**src/rtl/clk_gen_div_ctrl.sv**
```systemverilog
// Glitch-free programmable clock divider: clk_o = clk_i / (2*(div_o+1)), 50% duty,
// with a divide value reloaded by valid/ready handshake and applied only at a period boundary.
module clk_gen_div_ctrl #(
  parameter int WIDTH_P       = 8,
  parameter int DEFAULT_DIV_P = 1,
  parameter int CNT_WIDTH_P   = 16
) (
  input  logic                   clk_i,
  input  logic                   reset_n_i,
  input  logic                   en_i,
  input  logic                   div_v_i,
  input  logic [WIDTH_P-1:0]     div_i,
  output logic                   div_ready_o,
  output logic [WIDTH_P-1:0]     div_o,
  output logic                   clk_o,
  output logic                   tick_o,
  output logic                   running_o,
  output logic [CNT_WIDTH_P-1:0] period_cnt_o
);

  typedef enum logic {
    ST_STOPPED = 1'b0,
    ST_RUN     = 1'b1
  } state_e;

  localparam logic [WIDTH_P-1:0] DEFAULT_DIV_L = WIDTH_P'(DEFAULT_DIV_P);

  state_e                 state_q, state_d;
  logic [WIDTH_P-1:0]     cnt_q, cnt_d;
  logic                   clk_q, clk_d;
  logic                   tick_q, tick_d;
  logic [WIDTH_P-1:0]     div_q, div_d;
  logic                   pend_q, pend_d;
  logic [WIDTH_P-1:0]     n_pend_q, n_pend_d;
  logic [CNT_WIDTH_P-1:0] period_cnt_q, period_cnt_d;

  logic at_boundary;
  logic accept;

  // Boundary: last cycle of the low phase; the only point where ratio or run state may change.
  assign at_boundary = (state_q == ST_RUN) && !clk_q && (cnt_q == div_q);
  assign accept      = div_v_i && !pend_q;

  // State register
  // NOTE: sequential state uses non-blocking assignments so every flop samples pre-edge values.
  always_ff @(posedge clk_i or negedge reset_n_i) begin
    if (!reset_n_i) begin
      state_q <= ST_STOPPED;
    end else begin
      state_q <= state_d;
    end
  end

  // Next-state logic
  always_comb begin
    state_d = state_q;
    case (state_q)
      ST_STOPPED: if (en_i) state_d = ST_RUN;
      ST_RUN:     if (at_boundary && !en_i) state_d = ST_STOPPED;
      default:    state_d = ST_STOPPED;
    endcase
  end

  // Datapath registers
  always_ff @(posedge clk_i or negedge reset_n_i) begin
    if (!reset_n_i) begin
      cnt_q        <= '0;
      clk_q        <= 1'b0;
      tick_q       <= 1'b0;
      div_q        <= DEFAULT_DIV_L;
      pend_q       <= 1'b0;
      n_pend_q     <= '0;
      period_cnt_q <= '0;
    end else begin
      cnt_q        <= cnt_d;
      clk_q        <= clk_d;
      tick_q       <= tick_d;
      div_q        <= div_d;
      pend_q       <= pend_d;
      n_pend_q     <= n_pend_d;
      period_cnt_q <= period_cnt_d;
    end
  end

  // Datapath next-value logic
  always_comb begin
    // NOTE: every combinational target gets a default first so no path infers a latch.
    cnt_d        = cnt_q;
    clk_d        = clk_q;
    tick_d       = 1'b0;
    div_d        = div_q;
    pend_d       = pend_q;
    n_pend_d     = n_pend_q;
    period_cnt_d = period_cnt_q;

    case (state_q)
      ST_STOPPED: begin
        cnt_d = '0;
        clk_d = 1'b0;
        if (pend_q) begin
          div_d  = n_pend_q;
          pend_d = 1'b0;
        end
        if (en_i) begin
          clk_d  = 1'b1;
          tick_d = 1'b1;
        end
      end
      ST_RUN: begin
        if (at_boundary) begin
          period_cnt_d = period_cnt_q + CNT_WIDTH_P'(1);
          cnt_d        = '0;
          if (pend_q) begin
            div_d  = n_pend_q;
            pend_d = 1'b0;
          end
          clk_d  = en_i;
          tick_d = en_i;
        end else if (cnt_q == div_q) begin
          cnt_d = '0;
          clk_d = ~clk_q;
        end else begin
          cnt_d = cnt_q + WIDTH_P'(1);
        end
      end
      default: ;
    endcase

    // Accept only when nothing is pending, so this never collides with the apply above.
    if (accept) begin
      n_pend_d = div_i;
      pend_d   = 1'b1;
    end
  end

  // Output logic
  always_comb begin
    running_o    = (state_q == ST_RUN);
    clk_o        = clk_q;
    tick_o       = tick_q;
    div_o        = div_q;
    div_ready_o  = ~pend_q;
    period_cnt_o = period_cnt_q;
  end

endmodule

```
**config.mk**
```make
export PLATFORM = asap7
export DESIGN_NAME = clk_gen_div_ctrl
export DESIGN_NICKNAME = d
export VERILOG_FILES = /design/src/rtl/clk_gen_div_ctrl.sv
export SDC_FILE = /design/constraint.sdc
export NUM_CORES = 1
export LEC_CHECK = 0
export BUFFER_PORTS_ARGS = -buffer_cell BUFx4_ASAP7_75t_R
export CAP_MARGIN = 20
export CORE_MARGIN = 2.5
export CORE_UTILIZATION = 45
export CORNER = TC
export CTS_BUF_LIST = BUFx4_ASAP7_75t_R
export CTS_CLUSTER_SIZE = 16
export DETAILED_ROUTE_END_ITERATION = 12
export HOLD_SLACK_MARGIN = 8.0
export MAX_ROUTING_LAYER = M5
export PLACE_DENSITY = 0.67
export SYNTH_ARGS = -nofsm -noshare
export SYNTH_HDL_FRONTEND = slang
export SYNTH_SLANG_ARGS = --single-unit
```
**constraint.sdc**
```tcl
# times in ps, capacitances in fF
create_clock -name clk_i -period 570 [get_ports clk_i]
set_clock_uncertainty 20 [all_clocks]
set_input_delay 28.5 -clock clk_i [delete_from_list [all_inputs] [get_ports clk_i]]
set_output_delay 28.5 -clock clk_i [all_outputs]
set_load 1 [all_outputs]
```
==> results of run 1 <==
## registers in the layout, indices dropped and copies added, names as in the netlist
register      flops
clk_o             1
cnt_q             8
div_o             8
n_pend_q          8
pend_q            1
period_cnt_o     16
running_o         1
tick_o            1
## final timing paths
check,slack [ps],to,start
max reg2reg,247,div_o[6],cnt_q[0]
max,247,div_o[6],cnt_q[0]
min in group asynchronous,15,period_cnt_o[2],reset_n_i
min reg2reg,39,period_cnt_o[15],period_cnt_o[15]
min,10,tick_o,en_i
max in group asynchronous,420,div_o[0],reset_n_i
## power breakdown
group / switching (mW) / total, mW / internal, mW
clock: 0.0285 / 0.0511 / 0.0225
sequential: 0.0372 / 0.156 / 0.119
combinational: 0.0738 / 0.193 / 0.119
## logic make-up (layout without fill, tap and decap cells)
kind of cell	Yosys count	in the layout	synth area share [%]
AO/OA/AOI/OAI	33	33	9.97
XOR/XNOR	32	32	14.7
buffers and inverters	49	106	7.88
flip-flops	44	44	46.7
other	1	44	0.123
AND/OR/NAND/NOR	76	76	20.5
## metal layers
metal	track usage, %	up-vias
M1	-	931
M2	8.89	1375
M3	9.12	131
M4	1.99	28
M5	1.57	0
M6	-	0
M7	-	-
## cell type report
class / instances / share of cell area (%)
flip-flops and latches: 44 / 37.4
repair buffers: 61 / 12.5
well taps: 64 / 4.18
inverters: 37 / 3.63
tie cells: 44 / 4.32
clock buffers: 7 / 1.60
multi-input cells: 141 / 36.2
clock inverters: 1 / 0.131
## layout by cell type (no fill, tap or decap)
| cell type | netlist | layout |
|---|---|---|
| AO21x1 | 17 | 17 |
| INVx2 | 0 | 1 |
| BUFx4 | 0 | 46 |
| NOR3x1 | 2 | 2 |
| AND3x1 | 15 | 15 |
| OR3x1 | 15 | 15 |
| OR4x1 | 6 | 6 |
| XOR2x2 | 8 | 8 |
| OAI21x1 | 1 | 1 |
| OA22x2 | 9 | 9 |
| TIEHIx1 | 1 | 44 |
| AND4x2 | 2 | 2 |
| AND2x2 | 5 | 5 |
| AND5x1 | 6 | 6 |
| DFFASRHQNx1 | 44 | 44 |
| OR5x1 | 2 | 2 |
| NAND2x1 | 6 | 6 |
| NOR2x1 | 3 | 3 |
| XOR2x1 | 2 | 2 |
| XNOR2x2 | 15 | 15 |
| BUFx2 | 6 | 22 |
| XNOR2x1 | 7 | 7 |
| INVx1 | 37 | 37 |
| OR2x2 | 3 | 3 |
| AOI21x1 | 2 | 2 |
| OA21x2 | 4 | 4 |
| AND4x1 | 11 | 11 |
## worst max-delay path, cell delays in order, from the launching register on
cell         delay (ps)
DFFASRHQNx1          89
XNOR2x2              40
AND4x2               60
AND4x1               62
OA22x2               31
## stage by stage
stage          utilization, %  instances  cell area (µm²)  power, mW
6_report                 58.3        399             44.6      0.400
5_1_grt                  58.3        399             44.6      0.416
4_1_cts                  58.3        399             44.6      0.403
3_5_place_dp             55.2        369             42.2      0.350
3_3_place_gp             55.2        369             42.2      0.348
2_1_floorplan               -        278             37.6      0.319
==> flow_summary.yaml, run 1 <==
finish:
  syn_to_final_growth_pct: 25.0
  layout-drive-gt1-share_pct: 34.3
  multi_input_area_um2: 16.2
  num-nets-final: 346
  antenna_cells: 0
  n_fill_cell: 431
  layout.area.seq_um2: 16.7
route:
  m2_length_um: 242
  wl_m4_um: 73
  routed.top_layer: "M5"
  m3WireLength_um: 354
  vias: 2465
  wl_per_cell_um: 1.75
  ant_nets: 0
  viasPerCell: 6.18
  drc: 0
  routed_wl_um: 699
  first_iter_violations: 90
  drt-pass1-iter-count: 4
synth:
  yosysMostFrequentCell: "DFFASRHQNx1"
  yosys.area.top_type: "DFFASRHQNx1"
  async_flop_share_pct: 100
  syn_inst: 235
  netlist_top_cells_area: "DFFASRHQNx1, XNOR2x2, INVx1, AO21x1, AND3x1"
  ys_types: 27
  synth-warning-count: 1
  synthTopCellsByCount: "DFFASRHQNx1, INVx1, AO21x1"
  yosysSeqAreaShare_pct: 46.7
  synth_flop_cell: "DFFASRHQNx1"
  netlist.area_leader.share_pct: 46.7
  synth.avg_cell_area_um2: 0.152
  netlist_area_um2: 35.7
  synth-seq-cells: 44
timing:
  period_share_pct: 56.7
  postLayoutSetupSlackWorst_ps: 247
  drv_slew: 0
  post-route-min-period_ps: 323
  finalHoldViolations: 0
  fmax_ghz: 3.10
  worstMarginPinSlew_ps: 203
  rsz0062_at_grt: "no"
  final-setup-viol-count: 0
  setup_tns_ps: 0
  whs_ps: 9.74
  relSlewSlack_pct: 36.5
worst_setup_path:
  end_kind: "flip-flop"
  reg2reg_depth: 4
  crit_fanout: 16
  crit_type: "reg -> reg"
  arrival_ps: 343
  crit_required_ps: 590
  start_kind: "flip-flop"
worst_hold_path:
  min_path_cells: 4
  hold_path.class: "in -> reg"
global_route:
  grt_pass1_wl_mm: 1.14
  grt_pass1_vias: 2308
  grt_usage_pct: 5.78
  grt_max_degree: 45
  overflow: 0
cts:
  clock-sinks: 44
  clock_path_buffers: 2
  clock-root-buffer: "BUFx4"
  clock_latency_ps: 58
  cts_buffers: 5
  cts_setup_buffers: 0
  ctsHoldBuffers: 22
  cts_tree: "done"
  ctsResizeCount: 0
  htreeDepth: 2
  clkTransAtPathRegs_ps: 26
die:
  die_w_um: 13.9
  num_rows: 32
  core-area_um2: 76.5
  die_area_um2: 193
  start_util_pct: 46.6
  io_pins: 40
  fp.dieH_um: 13.9
status:
  status: "finished, final reports clean"
power:
  power_leakage_nw: 32.1
  irDropWorstVdd_v: 0.00228
  power.density_nw_per_um2: 8980
place:
  hpwlAfterDp_um: 521
  io_buffers: 39
  place_ws_ps: 255
  place_congestion: 0.607
run:
  maxCapViolCount: 0
(Power assumes the default switching activity.)
==> inputs of run 2 (changes only) <==
ABC_AREA = 1   (was not set)
PLACE_DENSITY = 0.69   (was 0.67)
clock period = 285 ps   (was 570 ps; I/O delays follow)
==> run 2 against run 1 <==
Net effect:
- global-route usage shrank 0.31 points
- register-to-register slack worse by 250 ps
- critical endpoint is now div_o[4]
- via count grew 0.28%
- utilization grew 4.9 points
- critical path depth increased by 5
- final cell count increased by 19%
==> flow_summary.yaml, run 2 <==
status:
  status: "finished, final reports clean"
worst_setup_path:
  crit_fanout: 5
  reg2reg_to: "div_o[4]"
  arrival_ps: 303
  reg2reg_depth: 9
  crit_required_ps: 304
  rrSetupSlack_ps: 1
  rr_startpoint: "div_o[1]"
  end_kind: "flip-flop"
  start_kind: "flip-flop"
  crit_type: "reg -> reg"
timing:
  period_share_pct: 99.5
  worstMarginPinSlew_ps: 195
  finalHoldViolations: 0
  rsz0062_at_grt: "yes"
  fmax_ghz: 3.53
  drv_slew: 0
  relSlewSlack_pct: 39.0
  final-setup-viol-count: 0
  post-route-min-period_ps: 284
power:
  p_total_mw: 0.855
  irDropWorstVdd_v: 0.00381
  power.density_nw_per_um2: 16500
  power_leakage_nw: 41.0
place:
  io_buffers: 39
  place_congestion: 0.596
  hpwlAfterDp_um: 528
  placed_area_um2: 48.0
  place_inst: 432
route:
  first_iter_violations: 41
  routed_wl_um: 673
  vias: 2472
  wl_per_cell_um: 1.41
  drc: 0
  ant_nets: 0
  viasPerCell: 5.19
  drt-pass1-iter-count: 3
synth:
  synth_flop_cell: "DFFASRHQNx1"
  yosys.area.top_type: "DFFASRHQNx1"
  netlist.area_leader.share_pct: 43.3
  yosysMostFrequentCell: "DFFASRHQNx1"
  ys_types: 27
  async_flop_share_pct: 100
  synth-seq-cells: 44
  synthTopCellsByCount: "DFFASRHQNx1, INVx1, NOR2x1, NAND2x1, XOR2x2"
  yosysSeqAreaShare_pct: 43.3
  syn_inst: 265
  synth-warning-count: 1
  synth.avg_cell_area_um2: 0.146
  netlist_area_um2: 38.6
  netlist_top_cells_area: "DFFASRHQNx1, NOR2x1, NAND2x1, XOR2x2, INVx1"
finish:
  final_common_cell: "BUFx4"
  fin_cells: 476
  n_fill_cell: 434
  num-nets-final: 421
  design_area_um2: 51.7
  final_cell_mix: "BUFx4, DFFASRHQNx1, TIEHIx1"
  antenna_cells: 0
  layout-drive-gt1-share_pct: 37.1
  syn_to_final_growth_pct: 34.0
  largest_reg_flops: 16
die:
  core-area_um2: 81.8
  start_util_pct: 47.1
  io_pins: 40
  fp.dieH_um: 14.3
  num_rows: 33
  die_w_um: 14.3
  die_area_um2: 203
global_route:
  grt_pass1_wl_mm: 1.15
  grt_usage_pct: 5.47
  grt_max_degree: 45
  overflow: 0
  grt_pass1_vias: 2428
worst_hold_path:
  hold_path.class: "in -> async"
run:
  maxCapViolCount: 0
cts:
  clkTransAtPathRegs_ps: 26
  cts_buffers: 5
  clock-root-buffer: "BUFx4"
  htreeDepth: 2
  clock_latency_ps: 58
  cts_tree: "done"
  clock-sinks: 44
  clock_path_buffers: 2
-- run 2: layout make-up --
cell class,instances,area [µm²],area share [%]
well taps,66,1.92,3.72
tie cells,44,1.92,3.72
clock buffers,6,0.612,1.18
repair buffers,101,9.24,17.9
flip-flops and latches,44,16.7,32.3
multi-input cells,167,19.1,36.9
clock inverters,2,0.146,0.282
inverters,46,2.07,4.01
-- run 2: logic make-up (layout without fill, tap and decap cells) --
kind of cell,count (synthesis),in the layout,share of synthesized area (%)
simple gates,106,106,28.1
buf+inv,53,155,7.60
flops,44,44,43.3
compound gates,33,33,9.07
xor+xnor,28,28,11.9
other cells,1,44,0.113
-- run 2: worst max-delay path by stage --
stage / startpoint / to / slack [ps] / cells past startpoint
after floorplan: cnt_q[1] / period_cnt_o[9] / -1 / 8
after global placement: cnt_q[3] / period_cnt_o[7] / 4 / 8
after detailed placement: cnt_q[2] / period_cnt_o[2] / 1 / 8
after CTS: cnt_q[2] / period_cnt_o[1] / 1 / 8
after global routing: div_o[1] / div_o[4] / -10 / 9
final: div_o[1] / div_o[4] / 1 / 9
-- run 2: critical path, stage by stage, from the launching register on --
cell	delay, ps
DFFASRHQNx1	68
BUFx3	26
XOR2x2	33
NOR2x1	11
NAND2x1	13
NOR2x1	16
AOI21x1	23
BUFx6f	25
OAI21x1	14
NAND2x2	14
-- run 2: report_power, final --
group          internal (mW)  switching, mW
clock                 0.0407         0.0600
combinational          0.260          0.208
sequential             0.235         0.0510
total                  0.536          0.319
-- run 2: stage by stage --
step | worst slack, ps | TNS [ps] | hold WS, ps | utilization (%)
finish | 1.41 | 0 | 7.01 | 63.2
floorplan | -0.971 | -0.971 | -32.4 | -
global route | -10.1 | -146 | 10.8 | 63.2
global placement | 3.62 | 0 | 20.4 | 58.7
detailed placement | 1.40 | 0 | 19.5 | 58.7
CTS | 1.16 | 0 | 10.9 | 62.3
-- run 2: layer usage --
layer / global-route usage [%] / wire length, µm
M2: 8.96 / 264
M4: 1.88 / 56
M5: 1.20 / 19
M6: - / 0
M3: 8.39 / 332
M7: - / 0
-- run 2: timing repair --
| item | 4_1_cts | 5_1_grt |
|---|---|---|
| resized for setup | 0 | 5 |
| hold endpoints to repair | 56 | 0 |
| setup buffers | 0 | 4 |
| pin swaps | 1 | 8 |
| hold buffers | 30 | 0 |
| cloned | 0 | 2 |
| setup endpoints to repair | 1 | 23 |
==> inputs of run 3 (changes only) <==
CORE_ASPECT_RATIO = 1.5   (was not set)
==> run 3 against run 2 <==
Net effect:
- clock power decreased by 4%
- hold slack improved by 7.0 ps
- sequential share of layout area decreased by 0.15 points
- the run now ends with negative setup slack unresolved
- sequential power about the same
- first-iteration DRC count decreased by 9.8%
- count of clock-buffer cells in the layout unchanged
- critical endpoint is now period_cnt_o[9]
- power decreased by 0.42%
- utilization decreased by 0.71 points
- highest routed layer unchanged
- via count increased by 2.8%
- sequential cell count unchanged
==> flow_summary.yaml, run 3 (same netlist as run 2, synthesis figures left out) <==
status:
  status: "finished with violations"
  violations: "negative setup slack"
power:
  clockPowerShare_pct: 11.4
  power.density_nw_per_um2: 16400
  p_comb_share_pct: 54.9
  power_leakage_nw: 40.5
  power_frac_seq_pct: 33.8
  p_sw_share_pct: 37.5
  p_int_mw: 0.533
  power_switching_mw: 0.319
  irDropWorstVdd_v: 0.00655
die:
  core-area_um2: 83.1
  die_w_um: 12.6
  die_area_um2: 205
  start_util_pct: 46.4
  io_pins: 40
  num_rows: 41
  fp.dieH_um: 16.3
cts:
  clock-root-buffer: "BUFx4"
  clock-sinks: 44
  clkTransAtPathRegs_ps: 26
  cts_buffers: 5
  clock_latency_ps: 58
  cts_tree: "done"
  clock_path_buffers: 2
  htreeDepth: 2
finish:
  antenna_cells: 0
  final_cell_mix: "BUFx4, DFFASRHQNx1, TIEHIx1"
  final_util_pct: 62.5
  final_common_cell: "BUFx4"
  layout-drive-gt1-share_pct: 36.3
  syn_to_final_growth_pct: 34.6
  largest_reg_flops: 16
  num-nets-final: 420
  n_fill_cell: 466
route:
  viasPerCell: 5.19
  vias: 2542
  routed_wl_um: 721
  m3WireLength_um: 393
  wl_m4_um: 59
  drc: 0
  routed.top_layer: "M5"
  first_iter_violations: 37
  drt-pass1-iter-count: 2
  ant_nets: 0
  wl_per_cell_um: 1.47
  m2_length_um: 240
timing:
  fmax_ghz: 3.50
  final-setup-viol-count: 2
  postLayoutSetupSlackWorst_ps: -0.697
  post-route-min-period_ps: 286
  period_share_pct: 100
  worstMarginPinSlew_ps: 212
  whs_ps: 14.0
  drv_slew: 0
  rsz0062_at_grt: "yes"
  setup_tns_ps: -1.23
  relSlewSlack_pct: 33.9
  finalHoldViolations: 0
worst_hold_path:
  min_to: "n_pend_q[6]"
  min_path_cells: 5
  min_from: "div_i[6]"
  hold_path.class: "in -> reg"
worst_setup_path:
  crit_fanout: 5
  start_kind: "flip-flop"
  arrival_ps: 305
  rrSetupSlack_ps: -0.7
  rr_startpoint: "div_o[0]"
  end_kind: "flip-flop"
  reg2reg_to: "period_cnt_o[9]"
  crit_type: "reg -> reg"
  reg2reg_depth: 8
  crit_required_ps: 304
global_route:
  grt_pass1_vias: 2477
  grt_max_degree: 45
  overflow: 0
  grt_pass1_wl_mm: 1.15
  grt_usage_pct: 5.61
place:
  io_buffers: 39
  hpwlAfterDp_um: 558
  place_congestion: 0.594
run:
  maxCapViolCount: 0
## run 3: cell types whose count changed in the layout (fill, tap and decap cells not counted), sizes merged
cell / previous run / this run
INV: 48 / 47
BUF: 107 / 106
## run 3: worst max-delay path: stages (launching register included)
cell and delay (ps):
DFFASRHQNx1 77, XNOR2x1 30, NAND2x1 17, NOR2x1 16, NAND2x2 21, NOR2x2 23
BUFx6f 27, NAND2x2 12, XOR2x1 22
## run 3: timing repair
item | CTS | global route
endpoints found under the setup margin | 2 | 20
setup buffers | 1 | 4
pin swaps | 2 | 13
hold endpoints to repair | 56 | 6
cloned | 0 | 2
hold buffers | 31 | 1
resized for setup | 2 | 5
## run 3: area by class of cell
type	instances	area [µm²]	share of cell area (%)
Clock inverter	1	0.0583	0.112
Sequential cell	44	16.7	32.1
Tie cell	44	1.92	3.71
Tap cell	82	2.39	4.61
Multi-Input combinational cell	167	19.0	36.5
Clock buffer	6	0.612	1.18
Inverter	46	2.07	3.99
Timing Repair Buffer	100	9.21	17.7
## run 3: how the worst max path moves through the flow
stage | from | end | slack [ps] | depth (start not counted)
after floorplan | cnt_q[1] | period_cnt_o[9] | -1 | 8
after global placement | cnt_q[2] | period_cnt_o[9] | 2 | 8
after detailed placement | cnt_q[3] | period_cnt_o[7] | -5 | 8
after CTS | div_o[0] | period_cnt_o[9] | 0.1 | 8
after global routing | div_o[3] | period_cnt_o[9] | -12 | 8
final | div_o[0] | period_cnt_o[9] | -0.7 | 8
## run 3: power by group through the flow
stage | Sequential, mW | Combinational, mW | Clock (mW)
2_1_floorplan | 0.299 | 0.313 | 0
5_1_grt | 0.293 | 0.492 | 0.103
3_3_place_gp | 0.292 | 0.431 | 0
4_1_cts | 0.289 | 0.461 | 0.0977
6_report | 0.288 | 0.467 | 0.0967
3_5_place_dp | 0.294 | 0.434 | 0
## run 3: routing by layer
metal	track usage [%]	up-vias
M3	9.73	92
M4	1.95	29
M7	-	-
M5	1.37	0
M6	-	0
M1	-	1028
M2	7.73	1393
## run 3: stage by stage
step	area, µm²	setup WS (ps)	cells	power, mW
3_5_place_dp	48.1	-4.75	444	0.728
2_1_floorplan	40.4	-0.971	308	0.612
5_1_grt	51.9	-12.1	490	0.888
3_3_place_gp	48.1	1.54	444	0.723
4_1_cts	51.2	0.150	483	0.847
6_report	51.9	-0.697	490	0.852
